==> config.mk <==
export PLATFORM = ihp-sg13g2
export DESIGN_NAME = bram_mac_sequencer
export DESIGN_NICKNAME = d
export VERILOG_FILES = /design/src/rtl/bram_mac_sequencer_pkg.sv /design/src/rtl/bram_mac_sequencer_mul.sv /design/src/rtl/bram_mac_sequencer.sv
export SDC_FILE = /design/constraint.sdc
export NUM_CORES = 1
export LEC_CHECK = 0
export ABC_AREA = 1
export BUFFER_PORTS_ARGS = -buffer_cell sg13g2_buf_2
export CORE_MARGIN = 20
export CORE_UTILIZATION = 58
export DETAILED_ROUTE_END_ITERATION = 10
export PLACE_DENSITY_LB_ADDON = 0.25
export SLEW_MARGIN = 5
export SYNTH_ARGS = -nofsm -noshare
export SYNTH_HDL_FRONTEND = slang
export SYNTH_SLANG_ARGS = --single-unit
==> constraint.sdc <==
create_clock -name clk -period 12.2 [get_ports clk]
set_clock_uncertainty 0.1 [all_clocks]
set_input_delay 2.44 -clock clk [delete_from_list [all_inputs] [get_ports clk]]
set_output_delay 2.44 -clock clk [all_outputs]
set_load 0.1 [all_outputs]
==> src/rtl/bram_mac_sequencer_pkg.sv <==
// Shared definitions for the BRAM operand-pair MAC sequencer.
// Holds the controller state encoding, the default operand/address widths
// and the accumulator width derivation used by the top-level parameter list.
package bram_mac_sequencer_pkg;

  localparam int DEF_DATA_W = 32;
  localparam int DEF_ADDR_W = 5;

  typedef enum logic [2:0] {
    S_IDLE,
    S_FETCH,
    S_WAIT,
    S_MUL,
    S_OUT,
    S_DONE
  } state_t;

  // A full run is at most 2^addr_w full-scale products, each below 2^(2*data_w),
  // so this width can never overflow.
  function automatic int acc_width(input int data_w, input int addr_w);
    return 2 * data_w + addr_w;
  endfunction

endpackage

==> src/rtl/bram_mac_sequencer_mul.sv <==
// seq_multiplier: unsigned iterative shift-add multiplier.
// Ports:
//   clk, rst    clock and asynchronous active-high reset
//   start       loads a/b and clears the partial product
//   a, b        operands (a = multiplicand, b = multiplier)
//   done        high during the final iteration cycle
//   product     finished 2*DATA_W product, valid while done is high
// After start, exactly DATA_W iteration cycles follow, one multiplier bit each.
module seq_multiplier #(
  parameter int DATA_W = 32
) (
  input  logic                  clk,
  input  logic                  rst,
  input  logic                  start,
  input  logic [DATA_W-1:0]     a,
  input  logic [DATA_W-1:0]     b,
  output logic                  done,
  output logic [2*DATA_W-1:0]   product
);

  localparam int CNT_W = $clog2(DATA_W + 1);

  logic [2*DATA_W-1:0] mcand_q, mcand_d;
  logic [2*DATA_W-1:0] part_q, part_d;
  logic [DATA_W-1:0]   mplier_q, mplier_d;
  logic [CNT_W-1:0]    cnt_q, cnt_d;
  logic                run_q, run_d;
  logic [2*DATA_W-1:0] sum;

  always_comb begin
    sum      = part_q + (mplier_q[0] ? mcand_q : '0);
    mcand_d  = mcand_q;
    part_d   = part_q;
    mplier_d = mplier_q;
    cnt_d    = cnt_q;
    run_d    = run_q;
    done     = 1'b0;
    if (start) begin
      mcand_d  = {{DATA_W{1'b0}}, a};
      mplier_d = b;
      part_d   = '0;
      cnt_d    = '0;
      run_d    = 1'b1;
    end else if (run_q) begin
      part_d   = sum;
      mcand_d  = mcand_q << 1;
      mplier_d = mplier_q >> 1;
      cnt_d    = cnt_q + 1'b1;
      if (cnt_q == CNT_W'(DATA_W - 1)) begin
        run_d = 1'b0;
        done  = 1'b1;
      end
    end
  end

  // The last partial sum is handed out combinationally so the caller can
  // register it in the same cycle the final bit is processed.
  assign product = sum;

  always_ff @(posedge clk or posedge rst) begin
    if (rst) begin
      mcand_q  <= '0;
      part_q   <= '0;
      mplier_q <= '0;
      cnt_q    <= '0;
      run_q    <= 1'b0;
    end else begin
      mcand_q  <= mcand_d;
      part_q   <= part_d;
      mplier_q <= mplier_d;
      cnt_q    <= cnt_d;
      run_q    <= run_d;
    end
  end

endmodule

==> src/rtl/bram_mac_sequencer.sv <==
// bram_mac_sequencer: walks len addresses from base_addr through operand
// memories A and B, multiplies each pair and streams per-pair products
// (mode_acc=0) or running MAC totals (mode_acc=1) over valid/ready.
// Ports:
//   clk, rst                     clock, asynchronous active-high reset
//   start, mode_acc, base_addr,
//   len                          run request, sampled only in IDLE
//   mem_en, mem_addr             shared read port to both memories
//   rd_a, rd_b                   read data, valid one cycle after mem_en
//   res_data, res_valid,
//   res_ready, res_last          result stream
//   busy, done                   status (done = one-cycle completion pulse)
// Every output is a flop whose next value is derived from the next state,
// so res_ready has no combinational path to any output.
module bram_mac_sequencer
  import bram_mac_sequencer_pkg::*;
#(
  parameter int DATA_W = DEF_DATA_W,
  parameter int ADDR_W = DEF_ADDR_W,
  parameter int ACC_W  = acc_width(DATA_W, ADDR_W)
) (
  input  logic              clk,
  input  logic              rst,
  input  logic              start,
  input  logic              mode_acc,
  input  logic [ADDR_W-1:0] base_addr,
  input  logic [ADDR_W:0]   len,
  output logic              mem_en,
  output logic [ADDR_W-1:0] mem_addr,
  input  logic [DATA_W-1:0] rd_a,
  input  logic [DATA_W-1:0] rd_b,
  output logic [ACC_W-1:0]  res_data,
  output logic              res_valid,
  input  logic              res_ready,
  output logic              res_last,
  output logic              busy,
  output logic              done
);

  state_t              state_q, state_d;
  logic                mode_q, mode_d;
  logic [ADDR_W:0]     len_q, len_d;
  logic [ADDR_W:0]     pair_q, pair_d;
  logic [ACC_W-1:0]    acc_q, acc_d;
  logic [ADDR_W-1:0]   mem_addr_q, mem_addr_d;
  logic [ACC_W-1:0]    res_data_q, res_data_d;
  logic                mem_en_q, mem_en_d;
  logic                res_valid_q, res_valid_d;
  logic                res_last_q, res_last_d;
  logic                busy_q, busy_d;
  logic                done_q, done_d;

  logic                mul_start;
  logic                mul_done;
  logic [2*DATA_W-1:0] mul_prod;
  logic                handshake;
  logic                last_pair;

  // res_valid is high for the whole of OUT, so ready alone completes the beat.
  assign handshake = (state_q == S_OUT) && res_ready;
  assign last_pair = (pair_q + 1'b1) == len_q;
  // Memory data arrives during WAIT; the multiplier latches it at the end of it.
  assign mul_start = (state_q == S_WAIT);

  seq_multiplier #(
    .DATA_W (DATA_W)
  ) u_mul (
    .clk     (clk),
    .rst     (rst),
    .start   (mul_start),
    .a       (rd_a),
    .b       (rd_b),
    .done    (mul_done),
    .product (mul_prod)
  );

  // State register
  always_ff @(posedge clk or posedge rst) begin
    if (rst) state_q <= S_IDLE;
    else     state_q <= state_d;
  end

  // Next-state logic
  always_comb begin
    state_d = state_q;
    unique case (state_q)
      S_IDLE:  if (start) state_d = (len == '0) ? S_DONE : S_FETCH;
      S_FETCH: state_d = S_WAIT;
      S_WAIT:  state_d = S_MUL;
      S_MUL:   if (mul_done) state_d = S_OUT;
      S_OUT:   if (res_ready) state_d = last_pair ? S_DONE : S_FETCH;
      S_DONE:  state_d = S_IDLE;
      default: state_d = S_IDLE;
    endcase
  end

  // Datapath and registered-output next values
  always_comb begin
    mode_d     = mode_q;
    len_d      = len_q;
    pair_d     = pair_q;
    acc_d      = acc_q;
    mem_addr_d = mem_addr_q;
    res_data_d = res_data_q;
    res_last_d = res_last_q;

    if ((state_q == S_IDLE) && start) begin
      mode_d     = mode_acc;
      len_d      = len;
      pair_d     = '0;
      acc_d      = '0;
      mem_addr_d = base_addr;
    end

    if ((state_q == S_MUL) && mul_done) begin
      res_data_d = mode_q ? (acc_q + ACC_W'(mul_prod)) : ACC_W'(mul_prod);
      res_last_d = last_pair;
    end

    if (handshake) begin
      if (mode_q) acc_d = res_data_q;
      pair_d     = pair_q + 1'b1;
      res_last_d = 1'b0;
      // Address wraps naturally modulo 2^ADDR_W.
      if (!last_pair) mem_addr_d = mem_addr_q + 1'b1;
    end

    mem_en_d    = (state_d == S_FETCH);
    res_valid_d = (state_d == S_OUT);
    busy_d      = (state_d != S_IDLE);
    done_d      = (state_d == S_DONE);
  end

  always_ff @(posedge clk or posedge rst) begin
    if (rst) begin
      mode_q      <= 1'b0;
      len_q       <= '0;
      pair_q      <= '0;
      acc_q       <= '0;
      mem_addr_q  <= '0;
      res_data_q  <= '0;
      mem_en_q    <= 1'b0;
      res_valid_q <= 1'b0;
      res_last_q  <= 1'b0;
      busy_q      <= 1'b0;
      done_q      <= 1'b0;
    end else begin
      mode_q      <= mode_d;
      len_q       <= len_d;
      pair_q      <= pair_d;
      acc_q       <= acc_d;
      mem_addr_q  <= mem_addr_d;
      res_data_q  <= res_data_d;
      mem_en_q    <= mem_en_d;
      res_valid_q <= res_valid_d;
      res_last_q  <= res_last_d;
      busy_q      <= busy_d;
      done_q      <= done_d;
    end
  end

  assign mem_en    = mem_en_q;
  assign mem_addr  = mem_addr_q;
  assign res_data  = res_data_q;
  assign res_valid = res_valid_q;
  assign res_last  = res_last_q;
  assign busy      = busy_q;
  assign done      = done_q;

endmodule

==> results summary, run 1 <==
The flow ran to the end, and the final reports show no timing, DRC or antenna violations. The number of vias per cell after detailed routing is 6.20. The total of hold buffers inserted after clock tree synthesis came out at 0. The number of hold violations in the final report is 0. The total area of sequential cells is between 15000 and 20000 um^2. The number of buffer and inverter instances along the worst setup path came out at 2. The total die area came out at 86500 um^2. The total wirelength of the detailed-routed design is about 75 mm. After clock tree synthesis, the repair step resized 0 gates. Of all nets on the critical path, the largest fanout is 8.

The relative area change from synthesis to final layout came out at 11.2%. The cell internal power dissipation came out at between 2 and 3 mW. Clock-pin slew was measured on the worst setup and hold paths at 0.03 ns. The number of antenna violations at the first check in global routing is 0. The mean instance size in the synthesized netlist came out at ~13 um^2. The worst relative slew slack came out at 0.851. The clock tree synthesis step divided the H-tree into 3 levels. The amount of wire on Metal4 after detailed routing is ~3.7 mm. The clock latency reported for the late side of the worst-skew pair is roughly 0.33 ns. The post-synthesis instance area is roughly 37000 um^2. Of the cells placed in the final design, the portion with a size suffix greater than 1 is 0.115.

The antenna cell count came out at 0. The switching power came out at between 1 and 1.5 mW. The count of final setup violators is 0.

The largest individual stage delay along the critical path comes from the cell sg13g2_xnor2_1. Counting every sink on the clock net gives 331. Of the synthesized area, sequential elements account for 0.433. The violation count after the first detailed-routing iteration is 963.

The number of logic stages on the critical path including buffering is 57. The flop and latch count out of synthesis is 331. The core box area is 63300 um^2. Setup repair after global routing left no endpoint under its margin.

In this run the vertical extent of the chip is roughly 290 um. For this run the aggregate overflow at the end of global routing stands at 0. The count of synthesis-stage warnings from yosys is 1. The type of element capturing the critical path is a flip-flop. IR analysis of the VDD net gives a maximum drop of roughly 3.5 mV. The number of port buffers came out at ~160. The capturing point of the worst reg2reg path is res_data[63].

The cell depth of the worst min-delay path is 2. Counting cells, the worst reg-to-reg path comes to 57. The required time of the critical path came out at 12.30 ns. The via count of the first global-routing pass came to 19000. The cell that appears most often on the critical path is sg13g2_nand2_2.

The number of distinct library cell variants in the gate-level netlist after synthesis is 32. The filler-free cell count of the finished design came out at ~3100. In this design, the stage delay of the slowest critical-path cell is 0.24 ns. The via count of the routed design is 19400.

The I/O pin count is between 150 and 200. The path class of the lowest-slack min-delay path is reg -> reg. After detailed routing, the wire length on Metal2 is 40.1 mm. The number of nets with antenna violations after detailed routing came out at 0. The count of final max-slew check failures is 0.

Data on the critical path arrives at its endpoint at around 5.4 ns. In this run, CTS created clock tree buffers numbering slightly above 50. In the routed design, unresolved DRC markers number 0. The final total negative setup slack came out at 0 ns. The length of the first detailed-routing pass in iterations is 5. The worst register-to-register path begins at u_mul.mplier_q[0]. The largest delay contributor family on the critical path is simple AND/OR/NAND/NOR gates. The minimum period implied by the final worst setup slack came out at approximately 5.3 ns.

Of the total power, the share spent switching nets is 0.280. In this run the post-CTS setup repair buffer count came out at 0. TritonCTS built the clock tree.

The logic gate share of total power is 0.251. The class of the most critical setup path is reg -> reg. The final-layout fill cell count came out at 3262. After detailed routing, the average wire length per cell comes to roughly 24 um. The HPWL after detailed placement came out at 60.4 mm. The weighted congestion reported at the end of routability-driven placement came out at 0.532. The area of the multi-input gates came out at between 15000 and 20000 um^2. The analysis attributes to cell leakage a power of about 1600 nW. The die outline width is 294 um. Dividing total power by cell area gives a power density of around 89 nW/um^2. The reg-to-reg setup timing slack came out at slightly below 7 ns.

The number of tap instances came out at 0. The maximum clock frequency came out at 0.190 GHz. The largest net degree at the start of global routing is 9. The cell count after synthesis is ~2800. CTS placed an instance of sg13g2_buf_8 at the clock tree root. The first global-routing pass estimated around 120 mm of wire. The share of the core filled with cells came out at 0.658.

The worst setup path is launched from a flip-flop. At the pin with the least slew margin, the transition time is 0.373 ns. The total of max-cap violations came out at 0. The Metal3 wire length is approximately 32 mm. The total number of placement rows came out at 66. The number of max-fanout violations in the final report came out at 0. The overall power consumption is between 3 and 4 mW. The initial utilization of the core area, before any placement, comes to 0.591.

The global-route usage over all layers came out at 0.113. The worst hold path terminates at u_mul.mcand_q[62]. The clock power share came out at 0.258.

The power share of the sequential group came out at 0.491. The number of placed instances with taps included came out at roughly 3100. The fraction of the cycle the final worst path needs came out at 0.432. The total nets after synthesis is roughly 3000. The buffer depth of the longest clock path came out at 3. In the final design database the tool counted ~3200 nets. The worst hold path startpoint is u_mul.mcand_q[61].
[Yosys cell counts]
cell / n / area share
sg13g2_a21oi_1: 230 / 0.056
sg13g2_buf_8: 7 / 0.0044
sg13g2_xnor2_1: 104 / 0.040
sg13g2_nand2b_2: 2 / 0.00077
sg13g2_buf_4: 3 / 0.0012
sg13g2_and3_1: 7 / 0.0024
sg13g2_xor2_1: 29 / 0.011
sg13g2_nor3_1: 70 / 0.017
sg13g2_nand2_2: 125 / 0.036
sg13g2_nor4_1: 3 / 0.00087
sg13g2_dfrbpq_1: 331 / 0.43
sg13g2_mux2_1: 4 / 0.0019
sg13g2_nor2_2: 12 / 0.0035
sg13g2_buf_16: 1 / 0.0012
sg13g2_or2_2: 1 / 0.00029
sg13g2_o21ai_1: 349 / 0.085
sg13g2_and2_1: 18 / 0.0044
sg13g2_a21oi_2: 2 / 0.00077
sg13g2_a221oi_1: 8 / 0.0031
sg13g2_a21o_1: 13 / 0.0044
sg13g2_buf_1: 114 / 0.022
sg13g2_nand3b_1: 3 / 0.0010
sg13g2_inv_4: 2 / 0.00058
sg13g2_buf_2: 4 / 0.00097
sg13g2_nand4_1: 2 / 0.00058
sg13g2_nor2_1: 217 / 0.042
sg13g2_a22oi_1: 58 / 0.017
sg13g2_nand3_1: 159 / 0.038
sg13g2_inv_1: 438 / 0.064
sg13g2_nand2b_1: 56 / 0.014
sg13g2_nor2b_1: 39 / 0.0094
sg13g2_nand2_1: 433 / 0.084
[logic make-up after synthesis]
kind of cell / synth area share
compound gates: 0.165
xor+xnor: 0.0515
simple gates: 0.254
buf+inv: 0.0940
flops: 0.433
mux: 0.00194
[flip-flops by register name, indices dropped and copies added, names as in the netlist]
signal	flops
res_data	69
busy	1
u_mul.mplier_q	32
state_q	3
u_mul.part_q	64
pair_q	6
mem_addr	5
res_valid	1
mode_q	1
mem_en	1
acc_q	69
u_mul.run_q	1
res_last	1
u_mul.mcand_q	64
u_mul.cnt_q	6
done	1
len_q	6
[worst max-delay path by stage]
stage,startpoint,endpoint,slack [ns]
final,u_mul.mplier_q[0],res_data[63],6.93
after global routing,u_mul.mplier_q[0],res_data[63],6.41
after CTS,u_mul.mplier_q[0],res_data[63],7.01
after detailed placement,u_mul.mplier_q[0],res_data[68],7.05
after global placement,u_mul.mplier_q[0],res_data[63],7.29
after floorplan,rst,acc_q[0],3.88
[final cells by class]
class	count	share of cell area
multi-input combinational	1944	0.426
inverter	440	0.0577
timing repair buffer	357	0.0691
clock buffer	58	0.0584
sequential	331	0.389
[layout by cell type, fill, tap and decap left out, types with 104 or more instances in the layout]
cell type        instances
sg13g2_dfrbpq_1        331
sg13g2_nand3_1         159
sg13g2_a21oi_1         230
sg13g2_buf_2           158
sg13g2_xnor2_1         104
sg13g2_inv_1           438
sg13g2_o21ai_1         349
sg13g2_nand2_1         433
sg13g2_nand2_2         125
sg13g2_nor2_1          217
sg13g2_buf_1           199
[per-stage QoR]
| stage | setup slack, ns | area (um^2) | hold WS (ns) |
|---|---|---|---|
| global route | 6.41 | 41700 | 0.194 |
| floorplan | 3.88 | 37500 | 0.168 |
| CTS | 7.01 | 41700 | 0.177 |
| global placement | 7.29 | 39200 | 0.171 |
| detailed placement | 7.05 | 39200 | 0.175 |
| finish | 6.93 | 41700 | 0.181 |
[power by group through the flow]
stage / clock [mW] / sequential, mW / combinational, mW
4_1_cts: 0.966 / 1.83 / 0.931
6_report: 0.960 / 1.83 / 0.935
5_1_grt: 1.01 / 1.84 / 1.04
3_3_place_gp: 0 / 1.83 / 0.892
2_1_floorplan: 0 / 1.88 / 0.674
3_5_place_dp: 0 / 1.84 / 0.924
[worst min-delay path: stages, from the launching register on]
cell	delay [ns]
sg13g2_dfrbpq_1	0.17
sg13g2_nand2_1	0.04
sg13g2_o21ai_1	0.04
[metal layers]
metal	part of all wire	vias up	track usage
Metal1	-	9942	-
Metal4	0.049	6	0.00154
Metal2	0.53	8819	0.293
Metal5	0.00057	-	0
Metal3	0.42	647	0.171
No activity file was read; power rests on OpenSTA's default activity.
==> run 2, diff against run 1 <==
==> constraint.sdc (replaced) <==
create_clock -name clk -period 5.45 [get_ports clk]
set_clock_uncertainty 0.1 [all_clocks]
set_input_delay 1.09 -clock clk [delete_from_list [all_inputs] [get_ports clk]]
set_output_delay 1.09 -clock clk [all_outputs]
set_load 0.1 [all_outputs]
==> run 2 against run 1 <==
Hold slack improved by 0.0083 ns. First-iteration DRC count fell by 0.31%. Wire length rose by 0.58%. Cell area rose by 0.31%. Sequential power rose by 120%. Core utilization rose by 0.21 points. Total power rose by 120%. Critical path type unchanged. Largest power group unchanged. Highest routed layer is now Metal4.
==> results summary, run 2 (same netlist as run 1, synthesis figures left out) <==
The violation count after the first detailed-routing iteration came out at 960. In this run the worst path has a maximum fanout of 8. The final route contains approximately 19000 vias. The core box area is 63300 um^2. The number of antenna violations at the first check in global routing is 0.

The static leakage came out at 1570 nW. The cell occurring most often along the worst timing path is sg13g2_nand2_2. The via count of the first global-routing pass is 19200. The layout net count came out at roughly 3200. After clock tree synthesis, the clock-pin slew on the worst setup and hold paths is approximately 0.030 ns. Before antenna repair, the detailed router went through 5 iterations. In the routed layout, each cell is associated on average with a via count of approximately 6.2. The power per standard cell area is between 150 and 200 nW/um^2. The worst hold path belongs to the class reg -> reg.

The worst voltage drop across the vdd grid came out at between 6 and 7 mV. Setup violations remaining at the end of the flow were counted as 0. The logic gate share of total power came out at 0.251. The data arrival time at the worst-slack endpoint came out at slightly above 5 ns.

The total global routing overflow is 0. The switching power share of the total came out at 0.281. The root buffer cell is sg13g2_buf_8. The minimum period implied by the final worst setup slack is 4.95 ns.

The library cell used most frequently in the layout, excluding fill and tap cells, is sg13g2_inv_1. The I/O pin count came out at about 160. The post-detailed-route wirelength per cell came out at 24.1 um. The number of hold violations in the final report came out at 0. The DRC violation count after routing is 0. The clock power share is 0.258. The internal power of the cells totals around 6 mW. The H-tree generated during clock tree synthesis spans 3 levels. Of the cells placed in the final design, the portion with a size suffix greater than 1 is 0.116. The die outline width is between 200 and 300 um. The first-pass GRT wire length came out at around 120 mm.

The total number of placement rows came out at 66. The top cell types in the final layout, fill and taps aside, are 437 x sg13g2_inv_1, 433 x sg13g2_nand2_1, 349 x sg13g2_o21ai_1. The HPWL after detailed placement came out at 60.7 mm.

The worst setup path is captured at a flip-flop. The total of hold buffers inserted after clock tree synthesis is 0. The critical path in this run is classified as reg -> reg.

The number of buffers created by CTS is 51. The starting density of the core came out at 0.591. The fraction of the cycle the final worst path needs is 0.909.

For the worst setup path, the data required time is ~5.6 ns. The slew at the pin with the worst max-slew slack came out at around 0.31 ns. Clock latency on the worst-skew pair, taken at its later pin, is 0.33 ns. Tap insertion was completed with 0 tapcells. TritonCTS built the clock tree. 0 antenna diodes ended up in the layout. Power comes to between 8 and 9 mW. Of the total power, registers draw 0.490.

The tool flagged a number of max-cap violations equal to 0. The buffer depth of the longest clock path came out at 3. The count of nets left with antenna violations once routing finished came out at 0.

The largest single stage delay on the critical path is about 0.24 ns. During placement, the flow inserted port buffers numbering approximately 160. The total wirelength of the detailed-routed design is ~76 mm. The largest net degree at the start of global routing is 9. The clock net in this run drives a total of 331 sinks.

Measured against its own limit, the worst slew margin works out to 0.876. STA classifies the critical path startpoint as a flip-flop. The share of the core filled with cells is 0.660. The weighted congestion reported at the end of routability-driven placement came out at approximately 0.53.

In this run the power spent charging and discharging nets is about 2.3 mW. The count of final max-slew check failures is 0. For this design, the slowest cell found on the critical path is sg13g2_xor2_1.

The total die area came out at 86500 um^2. The maximum clock frequency is around 0.2 GHz. Compared with the post-synthesis result, the final layout area differs by 11.5%. The height of the die is around 300 um. The number of max-fanout violations in the final report is 0. The global-route usage over all layers is 0.114. The flow ran to the end, and the final reports show no timing, DRC or antenna violations.
## run 2: cell count changes in the layout (fill, tap and decap cells not counted)
cell	change
sg13g2_buf_1	+14
sg13g2_inv_1	-1
sg13g2_inv_2	+1
sg13g2_buf_2	+3
## run 2: critical path, delay by kind of cell, from the launching register on
family,cells,cell delay [ns]
xor+xnor,1,0.24
flops,1,0.23
buf+inv,3,0.42
simple gates,53,3.80
## run 2: final timing paths
kind | startpoint | endpoint | slack, ns | cells past startpoint
worst min-delay path | u_mul.part_q[15] | u_mul.part_q[15] | 0.19 | 2
min in group asynchronous | rst | u_mul.mcand_q[9] | 1.07 | 3
worst max register to register | u_mul.mplier_q[0] | res_data[63] | 0.50 | 57
worst max-delay path | u_mul.mplier_q[0] | res_data[63] | 0.50 | 57
max in group asynchronous | rst | res_data[45] | 3.17 | 7
worst min register to register | u_mul.part_q[15] | u_mul.part_q[15] | 0.19 | 2
## run 2: what timing repair did
item | in CTS | in global routing
gates resized for setup | 0 | 0
setup buffers | 0 | 8
endpoints found under the setup margin | 0 | 3
## run 2: area by class of cell
class                   count  area (um^2)
repair buffers            374         3010
inverters                 440         2410
multi-input cells        1944        17700
flip-flops and latches    331        16200
clock buffers              58         2430
fillers                  3266        21600
## run 2: metal layers
layer | wire length [um] | GRT usage
Metal2 | 40000 | 0.289
Metal3 | 32200 | 0.174
Metal4 | 3740 | 0.00483
Metal5 | 0 | 0
## run 2: metrics by stage
| step | hold WS (ns) | setup slack (ns) | setup TNS (ns) | area (um^2) | cells |
|---|---|---|---|---|---|
| 2_1_floorplan | 0.168 | 1.24 | 0 | 37500 | 2844 |
| 3_3_place_gp | 0.181 | 0.784 | 0 | 39300 | 3081 |
| 3_5_place_dp | 0.183 | 0.584 | 0 | 39300 | 3081 |
| 4_1_cts | 0.191 | 0.553 | 0 | 41700 | 3139 |
| 5_1_grt | 0.201 | -0.0228 | -0.0228 | 41800 | 3147 |
| 6_report | 0.189 | 0.496 | 0 | 41800 | 3147 |
## run 2: power groups by stage
stage | combinational [mW] | clock (mW) | sequential, mW
3_5_place_dp | 2.06 | 0 | 4.12
5_1_grt | 2.34 | 2.26 | 4.12
3_3_place_gp | 1.99 | 0 | 4.11
2_1_floorplan | 1.51 | 0 | 4.17
6_report | 2.10 | 2.16 | 4.09
4_1_cts | 2.07 | 2.17 | 4.09
==> run 3, diff against run 2 <==
--- a/config.mk
+++ b/config.mk
@@ -11,6 +11,7 @@
 export CORE_UTILIZATION = 58
 export DETAILED_ROUTE_END_ITERATION = 10
 export PLACE_DENSITY_LB_ADDON = 0.25
+export REMOVE_ABC_BUFFERS = 1
 export SLEW_MARGIN = 5
 export SYNTH_ARGS = -nofsm -noshare
 export SYNTH_HDL_FRONTEND = slang
==> run 3 against run 2 <==
Core utilization shrank 0.080 points. Sequential share of layout area is essentially flat. Sequential power is essentially flat. Die area is the same. Combinational power is essentially flat. Total power grew 0.28%. Register-to-register slack gained 0.06 ns. Non-clock buffer count shrank 6. Hold slack lost 0.0037 ns. Critical endpoint is now res_data[68]. Highest routed layer unchanged.
==> results summary, run 3 (same netlist as run 1, synthesis figures left out) <==
Hold repair after CTS inserted 0 buffers. The largest delay contributor family on the critical path is simple AND/OR/NAND/NOR gates. The relative area change from synthesis to final layout is 11.4%. The logic gate share of total power came out at 0.254. The die is roughly 300 um tall. The post-detailed-route wirelength per cell came out at about 25 um. The final total negative setup slack came out at 0 ns. The capturing point of the worst reg2reg path is res_data[68]. The total wirelength of the detailed-routed design is around 77 mm. The I/O pin count came out at approximately 160. The buffer depth of the longest clock path came out at 3. The minimum period implied by the final worst setup slack is approximately 5 ns. The clock tree from TritonCTS is done. The number of antenna violations at the first check in global routing is 0. The number of levels the H-tree was split into is 3.

The antenna cell count is 0. Summing all placed instances gives a cell area of between 30000 and 40000 um^2. The worst relative slew slack is 0.803. The worst-case hold slack is between 0.15 and 0.2 ns. In the global route stage, overall resource usage came out at 0.116.

The number of nets with antenna violations after detailed routing came out at 0. In this run the static leakage power is ~1600 nW. The core box area came out at ~63000 um^2. The longest individual stage delay on the worst path is ~0.25 ns.

Of the total power, the clock network draws 0.257. The worst setup path is of the reg -> reg kind. The library cells used most frequently in the layout, excluding fill and tap cells, are 438 x sg13g2_inv_1, 433 x sg13g2_nand2_1, 349 x sg13g2_o21ai_1.

The count of final max-slew check failures came to 0. The startpoint identified for the worst hold timing path is u_mul.mcand_q[37]. For this block, the initial DRC count from the detailed router was 1006. The DRC violation count after routing is 0.

The via count of the routed design came out at roughly 20000. The first global-routing pass estimated ~120 mm of wire. The peak fanout along the critical path is 7. The path with the worst hold slack has its endpoint at u_mul.mcand_q[38]. Across the VDD grid, the largest voltage drop is between 6 and 7 mV. The data arrival time at the worst-slack endpoint came out at roughly 5 ns. The total number of placement rows is between 60 and 70. The number of tap instances is 0. STA classifies the critical path endpoint as a flip-flop. Detailed routing placed a total of 32.5 mm of wire on Metal3. The total global routing overflow came out at 0. The starting density of the core came out at 0.591. The number of max-fanout violations in the final report came out at 0. The global routing stage identified its most utilized layer as Metal2.

The number of hold violations in the final report is 0. The Metal4 global-route usage is 0.00239. The post-CTS repair timing setup buffer count came out at 0.

The switching power came out at between 2 and 2.5 mW. The switching power share of the total is 0.283. The reg-to-reg setup timing slack is between 0.5 and 0.6 ns. The required time of the critical path came out at 5.55 ns. Of the available clock period, the critical path in the final layout requires 0.898. Along the worst hold path, the cell count comes to 2.

At the pin with the least slew margin, the transition time is 0.493 ns. The layout cell share with drive strength beyond 1 is 0.115. The root buffer cell is sg13g2_buf_8. For this run, global-route usage on Metal3 was measured as 0.176.

The master of the slowest instance on the critical path is sg13g2_dfrbpq_1. The global routing Metal2 resource utilization is 0.299. Setup violations remaining at the end of the flow were counted as 0. Max-cap violations in this run came to 0. Internal power comes to between 5 and 6 mW. The commonest non-fill, non-tap cell in the layout is sg13g2_inv_1.

The routed length on Metal2 is ~42 mm. The number of sinks driven by the clock tree is roughly 330. The path class of the tightest hold or removal check is reg -> reg.

The first detailed-routing pass ran for 5 iterations. The total die area is just under 90000 um^2. The die outline width is ~290 um. The weighted congestion reported at the end of routability-driven placement came out at 0.536.

The post-cts resize count came out at 0. The number of port buffers is 158. The power per standard cell area came out at around 200 nW/um^2.

The share of total power dissipated in sequential elements is 0.489. Entering global routing, the biggest net connects 9 pins. The number of buffer and inverter instances along the worst setup path is 0. The worst reg2reg path depth is 57. Setup repair after global routing left no endpoint under its margin. Fill cells in the final layout number 3199. The total area of sequential cells came out at 16200 um^2. The clock latency reported for the late side of the worst-skew pair came out at between 0.3 and 0.4 ns. The layout net count is between 3000 and 4000. STA classifies the critical path startpoint as a flip-flop. TritonCTS created 51 clock buffers. The via count of the first global-routing pass is about 19000. The clock transition at the registers of the reported paths is around 0.03 ns. After routing the design area is ~42000 um^2. The HPWL after detailed placement came out at about 60 mm. Static timing analysis puts the maximum clock frequency at roughly 0.20 GHz.

The flow ran to the end, and the final reports show no timing, DRC or antenna violations. The amount of wire on Metal4 after detailed routing came out at 3.33 mm. The number of vias per cell after detailed routing is a little over 6. In this run the critical register-to-register path is launched from u_mul.mplier_q[0]. The cell occurring most often along the worst timing path is sg13g2_nand2_2. The multi-input combinational cells in the finished layout cover a total of approximately 18000 um^2.
-- run 3: final cells by class --
class,instances,share of cell area
Multi-Input combinational cell,1944,0.425
Timing Repair Buffer,368,0.0708
Clock buffer,58,0.0583
Sequential cell,331,0.388
Inverter,440,0.0576
-- run 3: how the worst max path moves through the flow --
stage                            startpoint           end  slack, ns  depth (start not counted)
after CTS                 u_mul.mplier_q[0]  res_data[68]       0.59                         57
final                     u_mul.mplier_q[0]  res_data[68]       0.55                         57
after global routing      u_mul.mplier_q[0]  res_data[68]       0.05                         57
after detailed placement  u_mul.mplier_q[0]  res_data[68]       0.65                         57
after global placement    u_mul.mplier_q[0]  res_data[68]       0.81                         57
after floorplan                         rst      acc_q[0]      -1.52                          1
-- run 3: per-layer routing --
metal / up-vias / part of all wire
Metal5: - / 0
Metal4: 0 / 0.043
Metal3: 587 / 0.42
Metal2: 8916 / 0.54
Metal1: 9986 / -
-- run 3: metrics by stage --
stage	total power, mW	util	std cells	setup WS (ns)
global route	8.74	0.659	3141	0.0457
global placement	6.12	0.621	3083	0.814
floorplan	5.62	-	2715	-1.52
CTS	8.37	0.659	3141	0.593
finish	8.37	0.659	3141	0.555
detailed placement	6.21	0.621	3083	0.653
-- run 3: worst reg2reg max path: cells and delay by family (launching register included) --
kind,cells,stage delay [ns]
flip-flops,1,0.25
XOR/XNOR,2,0.48
AND/OR/NAND/NOR,55,3.96
-- run 3: power by group through the flow --
stage / clock network (mW) / logic, mW / registers, mW
after floorplan: 0 / 1.38 / 4.24
after global placement: 0 / 2.02 / 4.11
after detailed placement: 0 / 2.09 / 4.12
after CTS: 2.16 / 2.11 / 4.09
after global routing: 2.25 / 2.37 / 4.12
final: 2.15 / 2.12 / 4.09
